[src/rtl/pipe_stage_skid.sv]
`default_nettype none
// ============================================================================
// Module   : pipe_stage_skid
// Purpose  : Two-entry skid-buffered pipeline stage with a registered in_ready.
//            Define PIPE_STAGE_BUBBLE_CNT_EN to add the bubble_cnt output.
// Revision : 1.0
// ============================================================================
module pipe_stage_skid #(
  parameter int                PC_W     = 32,
  parameter int                DATA_W   = 32,
  parameter logic [DATA_W-1:0] NOP_WORD = '0
) (
  input  logic              clk,
  input  logic              rst,
  input  logic              flush,
  input  logic              in_valid,
  output logic              in_ready,
  input  logic [PC_W-1:0]   pc_in,
  input  logic [DATA_W-1:0] instr_in,
  output logic              out_valid,
  input  logic              out_ready,
  output logic [PC_W-1:0]   pc_out,
  output logic [DATA_W-1:0] instr_out
`ifdef PIPE_STAGE_BUBBLE_CNT_EN
  ,
  output logic [31:0]       bubble_cnt
`endif
);

  logic              main_valid_q, main_valid_d;
  logic [PC_W-1:0]   main_pc_q,    main_pc_d;
  logic [DATA_W-1:0] main_data_q,  main_data_d;
  logic              skid_valid_q, skid_valid_d;
  logic [PC_W-1:0]   skid_pc_q,    skid_pc_d;
  logic [DATA_W-1:0] skid_data_q,  skid_data_d;
  logic              in_xfer;
  logic              out_xfer;

  // in_ready comes straight from a flop, so it never sees out_ready.
  assign in_ready  = ~skid_valid_q;
  assign in_xfer   = in_valid & ~skid_valid_q;
  assign out_xfer  = main_valid_q & out_ready;

  assign out_valid = main_valid_q;
  assign pc_out    = main_pc_q;
  assign instr_out = main_data_q;

  always_comb begin
    main_valid_d = main_valid_q;
    main_pc_d    = main_pc_q;
    main_data_d  = main_data_q;
    skid_valid_d = skid_valid_q;
    skid_pc_d    = skid_pc_q;
    skid_data_d  = skid_data_q;

    if (skid_valid_q) begin
      if (out_xfer) begin
        main_pc_d    = skid_pc_q;
        main_data_d  = skid_data_q;
        skid_valid_d = 1'b0;
      end
    end else if (!main_valid_q || out_xfer) begin
      if (in_xfer) begin
        main_valid_d = 1'b1;
        main_pc_d    = pc_in;
        main_data_d  = instr_in;
      end else if (out_xfer) begin
        // Draining: payload reverts to NOP, PC keeps its last value.
        main_valid_d = 1'b0;
        main_data_d  = NOP_WORD;
      end
    end else if (in_xfer) begin
      skid_valid_d = 1'b1;
      skid_pc_d    = pc_in;
      skid_data_d  = instr_in;
    end

    if (flush) begin
      main_valid_d = 1'b0;
      main_pc_d    = '0;
      main_data_d  = NOP_WORD;
      skid_valid_d = 1'b0;
    end
  end

  always_ff @(posedge clk) begin
    if (rst) begin
      main_valid_q <= 1'b0;
      main_pc_q    <= '0;
      main_data_q  <= NOP_WORD;
      skid_valid_q <= 1'b0;
      skid_pc_q    <= '0;
      skid_data_q  <= '0;
    end else begin
      main_valid_q <= main_valid_d;
      main_pc_q    <= main_pc_d;
      main_data_q  <= main_data_d;
      skid_valid_q <= skid_valid_d;
      skid_pc_q    <= skid_pc_d;
      skid_data_q  <= skid_data_d;
    end
  end

`ifdef PIPE_STAGE_BUBBLE_CNT_EN
  logic [31:0] bubble_cnt_q;
  logic [31:0] bubble_cnt_d;

  // Counts idle output cycles; flush deliberately does not clear it.
  always_comb begin
    bubble_cnt_d = bubble_cnt_q;
    if (!main_valid_q && (bubble_cnt_q != 32'hFFFF_FFFF)) begin
      bubble_cnt_d = bubble_cnt_q + 32'd1;
    end
  end

  always_ff @(posedge clk) begin
    if (rst) begin
      bubble_cnt_q <= '0;
    end else begin
      bubble_cnt_q <= bubble_cnt_d;
    end
  end

  assign bubble_cnt = bubble_cnt_q;
`endif

endmodule
`default_nettype wire

[config.mk]
export PLATFORM = ihp-sg13g2
export DESIGN_NAME = pipe_stage_skid
export DESIGN_NICKNAME = d
export VERILOG_FILES = /design/src/rtl/pipe_stage_skid.sv
export SDC_FILE = /design/constraint.sdc
export NUM_CORES = 1
export LEC_CHECK = 0
export ABC_CLOCK_PERIOD_IN_PS = 1000
export CORE_ASPECT_RATIO = 0.9
export CORE_MARGIN = 22
export CORE_UTILIZATION = 46
export DETAILED_ROUTE_END_ITERATION = 10
export DONT_BUFFER_PORTS = 1
export GPL_TIMING_DRIVEN = 1
export PLACE_DENSITY_LB_ADDON = 0.15
export SYNTH_ARGS = -nofsm -noshare
export SYNTH_HDL_FRONTEND = slang
export SYNTH_SLANG_ARGS = --single-unit
[constraint.sdc]
create_clock -name clk -period 1 [get_ports clk]
set_input_delay 0.05 -clock clk [delete_from_list [all_inputs] [get_ports clk]]
set_output_delay 0.05 -clock clk [all_outputs]
set_load 0.02 [all_outputs]
==> results.yml, run 1 <==
outcome:
  status: "finished with violations"
  violations: "hold timing, fanout limit"
layout:
  fin_nets: 1075
  fill_cells: 1311
  syn_to_final_growth_pct: 34.35
  final_area_mm2: 0.01654
  drive_above_1_share_pct: 13.72
  regArea_mm2: 0.006372
  fin_cells: 1006
  antennaDiodeCount: 0
  multi_input_area_mm2: 0.004924
die:
  io_pins: 135
  core_area_mm2: 0.02605
  start_util_pct: 47.26
  tap-cell-count: 0
  dieArea_mm2: 0.04312
  die_h_um: 199.2
  rows: 40
  die_width_um: 216.5
min_path:
  hold_class: "in2reg"
detailed_routing:
  drc: 0
  wirelength_metal2_mm: 14.46
  drt_iter0_drc: 323
  routed_via_density: 5.888
  vias: 5923
  metal3_length_mm: 12.76
  drt_first_pass_iters: 5
  wire_per_inst_um: 27.75
  wirelength_mm: 27.91
  routed-wl-metal4_um: 693
  postRouteAntennaNets: 0
  highest_layer: "Metal4"
cts:
  cts_tree: "built"
  cts_root_buf: "buf_8"
  clk_pin_slew_worst_paths_ns: 0.03
  clock_path_buffers: 3
  cts.sinks: 130
  htreeDepth: 5
  clk_latency_ns: 0.37
  numCtsBuffers: 49
placed_design:
  gp_congestion: 0.5439
  hpwl_mm: 20.45
  dpl_cell_area_mm2: 0.01359
  post-place-ws_ns: -0.06890
  io_buffers: 0
  dp.cells: 879
logic_synthesis:
  synth_top_flop_cell: "dfrbpq_1"
  ys_seq_elements: 130
  syn_area_mm2: 0.01231
  yosysSeqAreaShare_pct: 51.72
  synth_area_leader_cell: "dfrbpq_1"
  syn-instance-count: 713
  ys.warnings.count: 1
  netlist.area_leader.share_pct: 51.72
  synth.distinct_cells: 23
  postSynthAreaPerCell_um2: 17.27
  synth_area_leaders: "dfrbpq_1 (52%), a21oi_1 (7.1%), o21ai_1 (4.9%), mux2_1 (4.7%), nand3_1 (4.7%)"
worst_setup_path:
  worstPathRequired_ns: 1.23
  arrival_ns: 1.21
  critPathKind: "reg2reg"
  cp-start-kind: "flip-flop"
  worstPathMaxFanout: 7
  end_kind: "flip-flop"
sta:
  setup_ws_ns: 0.02064
  hold_viol_final: 33
  slew_headroom_pct: 90.32
  setup_viol_count_final: 0
  fmax_mhz: 1021
  tightest_slew_ns: 0.2427
  holdWs_ns: -0.1332
  min_period_ns: 0.9794
  fin_worst_skew_ns: 0.004847
  drv_fanout: 2
  rsz0062_at_grt: "yes"
  fin_crit_sh_pct: 97.94
  drv_slew: 0
power:
  power.total_uw: 14930
  peakVddDrop_uv: 20670
  powerDensity_mw_per_mm2: 902.3
  leakage_uw: 0.7207
global_routing:
  first_global_vias: 6238
  grt-ovfl-total: 0
  antenna_found_initial: 0
  grtUsageTotal_pct: 8.539
  grt_pass1_wl_mm: 42.85
  grt_max_degree: 67
run:
  cap_violations: 0
==> where the power goes <==
part | internal [uW] | switching, uW
sequential | 7220 | 117
combinational | 473 | 453
clock | 4740 | 1930
total | 12400 | 2500
==> cell type report <==
type | instances | share of cell area (%)
Clock inverter | 2 | 0.06580
Timing Repair Buffer | 197 | 16.78
Inverter | 2 | 0.07677
Clock buffer | 49 | 9.092
Multi-Input combinational cell | 496 | 29.77
Tie cell | 130 | 5.703
Sequential cell | 130 | 38.52
==> flip-flops by register name, indices dropped and copies added, names as in the netlist <==
signal,count
instr_out,32
out_valid,1
pc_out,32
skid_data_q,32
skid_pc_q,32
skid_valid_q,1
==> kinds of logic after synthesis <==
group                  Yosys count  synth area share (%)
flip-flops                     130                 51.72
other                            1               0.05894
AO/OA/AOI/OAI                  229                 18.76
buffers and inverters           86                 8.281
multiplexers                    32                 4.715
AND/OR/NAND/NOR                235                 16.46
==> what timing repair did <==
action / in CTS / in global routing
setup buffers: 1 / 5
endpoints found under the hold margin: 130 / 97
endpoints found under the setup margin: 72 / 93
pin swaps: 2 / 8
hold buffers: 64 / 6
resized for setup: 11 / 30
==> worst max-delay path: stages (launching register included) <==
cell      delay [ns]
dfrbpq_2        0.21
nor2b_2         0.14
buf_2           0.15
buf_1           0.13
nand3_1         0.11
a21oi_1         0.10
==> metrics by stage <==
stage | TNS, ns | util [%]
3_3_place_gp | 0 | 52.15
2_1_floorplan | 0 | -
6_report | 0 | 63.50
4_1_cts | -0.05136 | 62.21
3_5_place_dp | -1.242 | 52.15
5_1_grt | -0.6607 | 63.50
==> cell usage after synthesis, types with 2 or more instances <==
| cell type | n |
|---|---|
| dfrbpq_1 | 130 |
| a21oi_1 | 97 |
| o21ai_1 | 67 |
| nand3_1 | 64 |
| and2_1 | 34 |
| nand2b_1 | 34 |
| a22oi_1 | 33 |
| buf_1 | 33 |
| nand2_1 | 33 |
| nor2_1 | 33 |
| a221oi_1 | 32 |
| mux2_1 | 32 |
| nor2b_1 | 32 |
| buf_2 | 30 |
| buf_8 | 11 |
| buf_4 | 7 |
| buf_16 | 3 |
| inv_1 | 2 |
| nor2b_2 | 2 |
==> layer usage <==
layer   vias to the layer above  global-route usage [%]
Metal5                        -                       0
Metal4                        0                       0
Metal3                      118                   14.28
Metal2                     2710                   20.64
Metal1                     3095                       -
==> placed cells by master, fill, tap and decap left out, drive strengths merged <==
cell and count:
a21oi 97, nor2 34, inv 4, a22oi 33
mux2 32, buf 177, tiehi 130, o21ai 67
or2 1, and2 34, nand2b 35, dfrbpq 130
nand2 33, a221oi 32, nor2b 34, nand3 64
dlygate4sd3 69
==> worst paths after layout <==
check / start / to / slack (ns) / cells past startpoint
hold / removal: in_valid / instr_out[31] / -0.13 / 2
setup reg to reg: out_valid / skid_pc_q[30] / 0.02 / 5
hold reg to reg: skid_pc_q[24] / skid_pc_q[24] / 0.30 / 2
setup / recovery: out_valid / skid_pc_q[30] / 0.02 / 5
No activity file was read; power rests on OpenSTA's default activity.
==> run 2: changes to the inputs <==
--- a/config.mk
+++ b/config.mk
@@ -5,9 +5,9 @@
 export SDC_FILE = /design/constraint.sdc
 export NUM_CORES = 1
 export LEC_CHECK = 0
-export ABC_CLOCK_PERIOD_IN_PS = 1000
+export ABC_CLOCK_PERIOD_IN_PS = 810
 export CORE_ASPECT_RATIO = 0.9
-export CORE_MARGIN = 22
+export CORE_MARGIN = 35
 export CORE_UTILIZATION = 46
 export DETAILED_ROUTE_END_ITERATION = 10
 export DONT_BUFFER_PORTS = 1
==> constraint.sdc (replaced) <==
create_clock -name clk -period 0.81 [get_ports clk]
set_input_delay 0.0405 -clock clk [delete_from_list [all_inputs] [get_ports clk]]
set_output_delay 0.0405 -clock clk [all_outputs]
set_load 0.02 [all_outputs]
==> run 2 against run 1 <==
Clock-buffer cell count rose by 1. Worst setup slack got worse by 0.26 ns. Wire length grew 13%. Critical path type unchanged. Core utilization up 7.4 points. Clock power is 24% higher. Critical endpoint is now pc_out[27]. Cell count rose by 6.0%. The flow finishes with violations (hold timing, fanout limit, setup timing).
==> results.yml, run 2 (synthesis gave the netlist of run 1 again) <==
worst_setup_path:
  end_kind: "flip-flop"
  worstPathRequired_ns: 1.06
  regToRegSetupSlack_ns: -0.24
  critPathKind: "reg2reg"
  worstPathMaxFanout: 8
  timing.rr.end: "pc_out[27]"
  arrival_ns: 1.29
  reg2reg_depth: 8
  cp-start-kind: "flip-flop"
  rr_startpoint: "skid_valid_q"
detailed_routing:
  routed_via_density: 5.984
  drt_iter0_drc: 316
  drc: 0
  vias: 6379
  wirelength_mm: 31.68
  drt_first_pass_iters: 4
  postRouteAntennaNets: 0
  wire_per_inst_um: 29.71
outcome:
  status: "finished with violations"
  violations: "hold timing, fanout limit, setup timing"
sta:
  rsz0062_at_grt: "yes"
  hold_viol_final: 32
  drv_fanout: 2
  slew_headroom_pct: 92.73
  setup_ws_ns: -0.2361
  drv_slew: 0
  holdWs_ns: -0.1498
  setup_viol_count_final: 132
  fin_crit_sh_pct: 129.1
  fmax_mhz: 955.9
  fin_worst_skew_ns: 0.003949
  min_period_ns: 1.046
  tightest_slew_ns: 0.1823
cts:
  numCtsBuffers: 49
  clk_pin_slew_worst_paths_ns: 0.03
  htreeDepth: 5
  cts_tree: "built"
  clock_path_buffers: 3
  cts_root_buf: "buf_8"
  clk_latency_ns: 0.37
  cts.sinks: 130
placed_design:
  dpl_cell_area_mm2: 0.01423
  dp.cells: 908
  io_buffers: 0
  gp_congestion: 0.5343
  hpwl_mm: 22.54
min_path:
  worstHoldStart: "in_valid"
  hold_depth: 2
  hold_class: "in2reg"
  hold_end: "instr_out[11]"
power:
  peakVddDrop_uv: 16400
  internal_power_uw: 15660
  p_sw_share_pct: 16.98
  leakage_uw: 0.6637
  comb_power_share_pct: 8.2
  powerDensity_mw_per_mm2: 1021
  power.share.sequential_pct: 47.9
  power.share.clock_pct: 43.9
  p_switching_uw: 3203
  power.total_uw: 18860
layout:
  final_common_cell: "tiehi"
  drive_above_1_share_pct: 19.70
  mostFrequentLayoutCells: "tiehi (130), dfrbpq_1 (128), buf_8 (96), a21oi_1 (87), dlygate4sd3_1 (68)"
  final_core_util_pct: 70.89
  fin_cells: 1066
  syn_to_final_growth_pct: 49.99
  antennaDiodeCount: 0
  final_area_mm2: 0.01847
  fin_nets: 1134
global_routing:
  antenna_found_initial: 0
  grt_pass1_wl_mm: 46.84
  grt-ovfl-total: 0
  grt_max_degree: 67
  grtUsageTotal_pct: 7.443
  first_global_vias: 6595
die:
  start_util_pct: 47.26
  die_h_um: 225.2
  dieArea_mm2: 0.05461
  rows: 40
  tap-cell-count: 0
  core_area_mm2: 0.02605
  io_pins: 135
  die_width_um: 242.5
run:
  cap_violations: 0
==> run 2: cell count changes in the layout (fill, tap and decap cells not counted), sizes merged <==
cell         before  now
dlygate4sd3      69   68
buf             177  238
==> run 2: repair_timing <==
| item | in CTS | in global routing |
|---|---|---|
| hold endpoints to repair | 130 | 96 |
| setup endpoints to repair | 131 | 135 |
| setup buffers | 22 | 22 |
| hold buffers | 65 | 4 |
| pin swaps | 110 | 84 |
| gates resized for setup | 110 | 34 |
==> run 2: worst max-delay path by stage <==
stage	start	endpoint	cells after the start
global placement	skid_valid_q	pc_out[29]	5
CTS	skid_valid_q	instr_out[20]	6
floorplan	skid_valid_q	pc_out[0]	7
detailed placement	skid_valid_q	instr_out[20]	6
global route	skid_valid_q	skid_data_q[31]	8
finish	skid_valid_q	pc_out[27]	8
==> run 2: critical path, stage by stage (launching register included) <==
cell and delay [ns]:
dfrbpq_2 0.21, buf_1 0.09, buf_8 0.10, buf_16 0.08, buf_8 0.07, buf_8 0.08, nand2b_1 0.12, a21oi_2 0.08
mux2_1 0.10
==> run 2: metal layers <==
| layer | vias to the layer above | wire [um] | track usage, % |
|---|---|---|---|
| Metal3 | 189 | 13510 | 11.76 |
| Metal4 | 6 | 1061 | 0.1955 |
| Metal5 | - | 6 | 0 |
| Metal2 | 2963 | 17100 | 18.48 |
| Metal1 | 3221 | - | - |
==> run 2: power by group through the flow <==
stage          Sequential (uW)  Clock, uW  Combinational [uW]
3_5_place_dp              9100          0                 915
6_report                  9030       8280                1550
2_1_floorplan             9090          0                 751
5_1_grt                   9050       8680                1660
4_1_cts                   9040       8340                1380
3_3_place_gp              9100          0                 896
==> run 2: per-stage QoR <==
step	worst slack, ns	setup TNS, ns
floorplan	-0.1345	-9.971
global placement	-0.1811	-16.03
detailed placement	-0.2598	-19.51
CTS	-0.1861	-15.72
global route	-0.2990	-30.13
finish	-0.2361	-23.19
==> run 2: area by class of cell <==
| class | count | area, um^2 |
|---|---|---|
| fill | 1136 | 7584 |
| sequential | 130 | 6372 |
| multi-input combinational | 496 | 5008 |
| timing repair buffer | 256 | 4601 |
| clock buffer | 50 | 1511 |
| tie | 130 | 943.5 |
| inverter | 2 | 23.59 |
| clock inverter | 2 | 10.89 |
==> run 3: changes to the inputs <==
--- a/config.mk
+++ b/config.mk
@@ -6,13 +6,14 @@
 export NUM_CORES = 1
 export LEC_CHECK = 0
 export ABC_CLOCK_PERIOD_IN_PS = 810
-export CORE_ASPECT_RATIO = 0.9
+export CORE_ASPECT_RATIO = 0.5
 export CORE_MARGIN = 35
 export CORE_UTILIZATION = 46
 export DETAILED_ROUTE_END_ITERATION = 10
 export DONT_BUFFER_PORTS = 1
 export GPL_TIMING_DRIVEN = 1
 export PLACE_DENSITY_LB_ADDON = 0.15
+export REMOVE_ABC_BUFFERS = 1
 export SYNTH_ARGS = -nofsm -noshare
 export SYNTH_HDL_FRONTEND = slang
 export SYNTH_SLANG_ARGS = --single-unit
==> run 3 against run 2 <==
The run still ends with hold timing, fanout limit, setup timing unresolved. Critical endpoint is now skid_pc_q[6]. Worst setup slack improved by 0.0012 ns. Clock power rose by 0.7%. Cell area rose by 1.5%. Die area rose by 2.5%.
==> results.yml, run 3 (synthesis gave the netlist of run 1 again) <==
worst_setup_path:
  critPathKind: "reg2reg"
  cp-start-kind: "flip-flop"
  crit_top_cell: "buf_16"
  cp_slowest_stage_delay_ns: 0.21
  crit_buf_inv: 5
  cp_slowest_cell: "dfrbpq_2"
  worstPathRequired_ns: 1.04
  end_kind: "flip-flop"
  crit_chain: "buf_1, nand2b_2, buf_4, buf_8, buf_16, buf_16, o21ai_1, a21oi_1"
  worstPathMaxFanout: 8
  arrival_ns: 1.28
  crit_family: "buffers and inverters"
placed_design:
  post-place-ws_ns: -0.2064
  gp_congestion: 0.5051
  dp.cells: 909
  hpwl_mm: 22.14
  io_buffers: 0
sta:
  min_period_ns: 1.045
  drv_fanout: 2
  setup_viol_count_final: 131
  rsz0062_at_grt: "yes"
  tightest_slew_ns: 0.1799
  fin_worst_skew_ns: 0.007015
  hold_viol_final: 32
  holdWs_ns: -0.1477
  setup_ws_ns: -0.2350
  fin_crit_sh_pct: 129.0
  drv_slew: 0
  fmax_mhz: 957.0
  slew_headroom_pct: 92.82
detailed_routing:
  wire_per_inst_um: 29.58
  drt_first_pass_iters: 4
  drt_iter0_drc: 302
  routed_via_density: 5.792
  vias: 6140
  wirelength_mm: 31.36
  drc: 0
  postRouteAntennaNets: 0
power:
  leakage_uw: 0.6133
  internal_power_uw: 15720
  power.share.clock_pct: 43.9
  p_switching_uw: 3283
  power.total_uw: 19010
  peakVddDrop_uv: 13750
  power.share.sequential_pct: 47.6
  p_sw_share_pct: 17.28
  powerDensity_mw_per_mm2: 1014
  comb_power_share_pct: 8.6
run:
  cap_violations: 0
cts:
  htreeDepth: 5
  clock_path_buffers: 3
  cts_tree: "built"
  clk_pin_slew_worst_paths_ns: 0.03
  cts_root_buf: "buf_8"
  cts.sinks: 130
  clk_latency_ns: 0.36
  numCtsBuffers: 49
die:
  die_width_um: 301.4
  rows: 29
  start_util_pct: 48.66
  die_h_um: 185.7
  dieArea_mm2: 0.05597
  tap-cell-count: 0
  core_area_mm2: 0.02531
  io_pins: 135
layout:
  fin_nets: 1129
  antennaDiodeCount: 0
  fin_cells: 1060
  syn_to_final_growth_pct: 52.26
  mostFrequentLayoutCells: "tiehi (130), dfrbpq_1 (128), buf_8 (95), a21oi_1 (91)"
  drive_above_1_share_pct: 19.06
  final_common_cell: "tiehi"
  fill_cells: 1034
global_routing:
  first_global_vias: 6340
  grt-ovfl-total: 0
  antenna_found_initial: 0
  grtUsageTotal_pct: 7.031
  grt_pass1_wl_mm: 45.89
  grt_max_degree: 67
min_path:
  hold_class: "in2reg"
outcome:
  status: "finished with violations"
  violations: "hold timing, fanout limit, setup timing"
==> run 3: through the flow <==
stage | util, % | cell area, um^2 | setup TNS [ns]
2_1_floorplan | - | 12240 | -308.76
4_1_cts | 69.32 | 17550 | -13.69
3_5_place_dp | 56.28 | 14240 | -20.16
3_3_place_gp | 56.28 | 14240 | -16.31
5_1_grt | 74.08 | 18750 | -29.48
6_report | 74.08 | 18750 | -22.85
==> run 3: final timing paths <==
check	startpoint	endpoint	slack (ns)	cells after the start
worst max register to register	out_valid	skid_pc_q[6]	-0.23	8
worst max-delay path	out_valid	skid_pc_q[6]	-0.23	8
worst min register to register	skid_pc_q[3]	skid_pc_q[3]	0.30	2
worst min-delay path	in_valid	instr_out[12]	-0.15	2
==> run 3: what timing repair did <==
action	in CTS	in global routing
hold endpoints to repair	130	96
hold buffers	49	19
gates resized for setup	92	72
endpoints found under the setup margin	131	131
setup buffers	18	19
gates cloned	0	0
pin swaps	69	116
==> run 3: area by class of cell <==
type,count,area [um^2],area share (%)
inverter,2,23.59,0.1258
clock inverter,2,10.89,0.05806
clock buffer,49,1504,8.022
timing repair buffer,251,4928,26.28
sequential,130,6372,33.98
multi-input combinational,496,4968,26.50
tie,130,943.5,5.032
==> run 3: power groups by stage <==
stage | sequential (uW) | combinational, uW | clock (uW)
detailed placement | 9120 | 926 | 0
global route | 9060 | 1740 | 8700
finish | 9040 | 1630 | 8340
global placement | 9110 | 915 | 0
CTS | 9050 | 1350 | 8380
floorplan | 9090 | 487 | 0
==> run 3: per-layer routing <==
metal | routed length [um] | GRT usage, %
Metal5 | 0 | 0
Metal4 | 521 | 0
Metal3 | 12190 | 10.35
Metal2 | 18640 | 18.66
==> run 3: worst reg2reg max path: cells and delay by family, from the launching register on <==
kind            cells  stage delay [ns]
compound gates      2             0.23
simple gates        1             0.06
buf+inv             5             0.43
flops               1             0.21
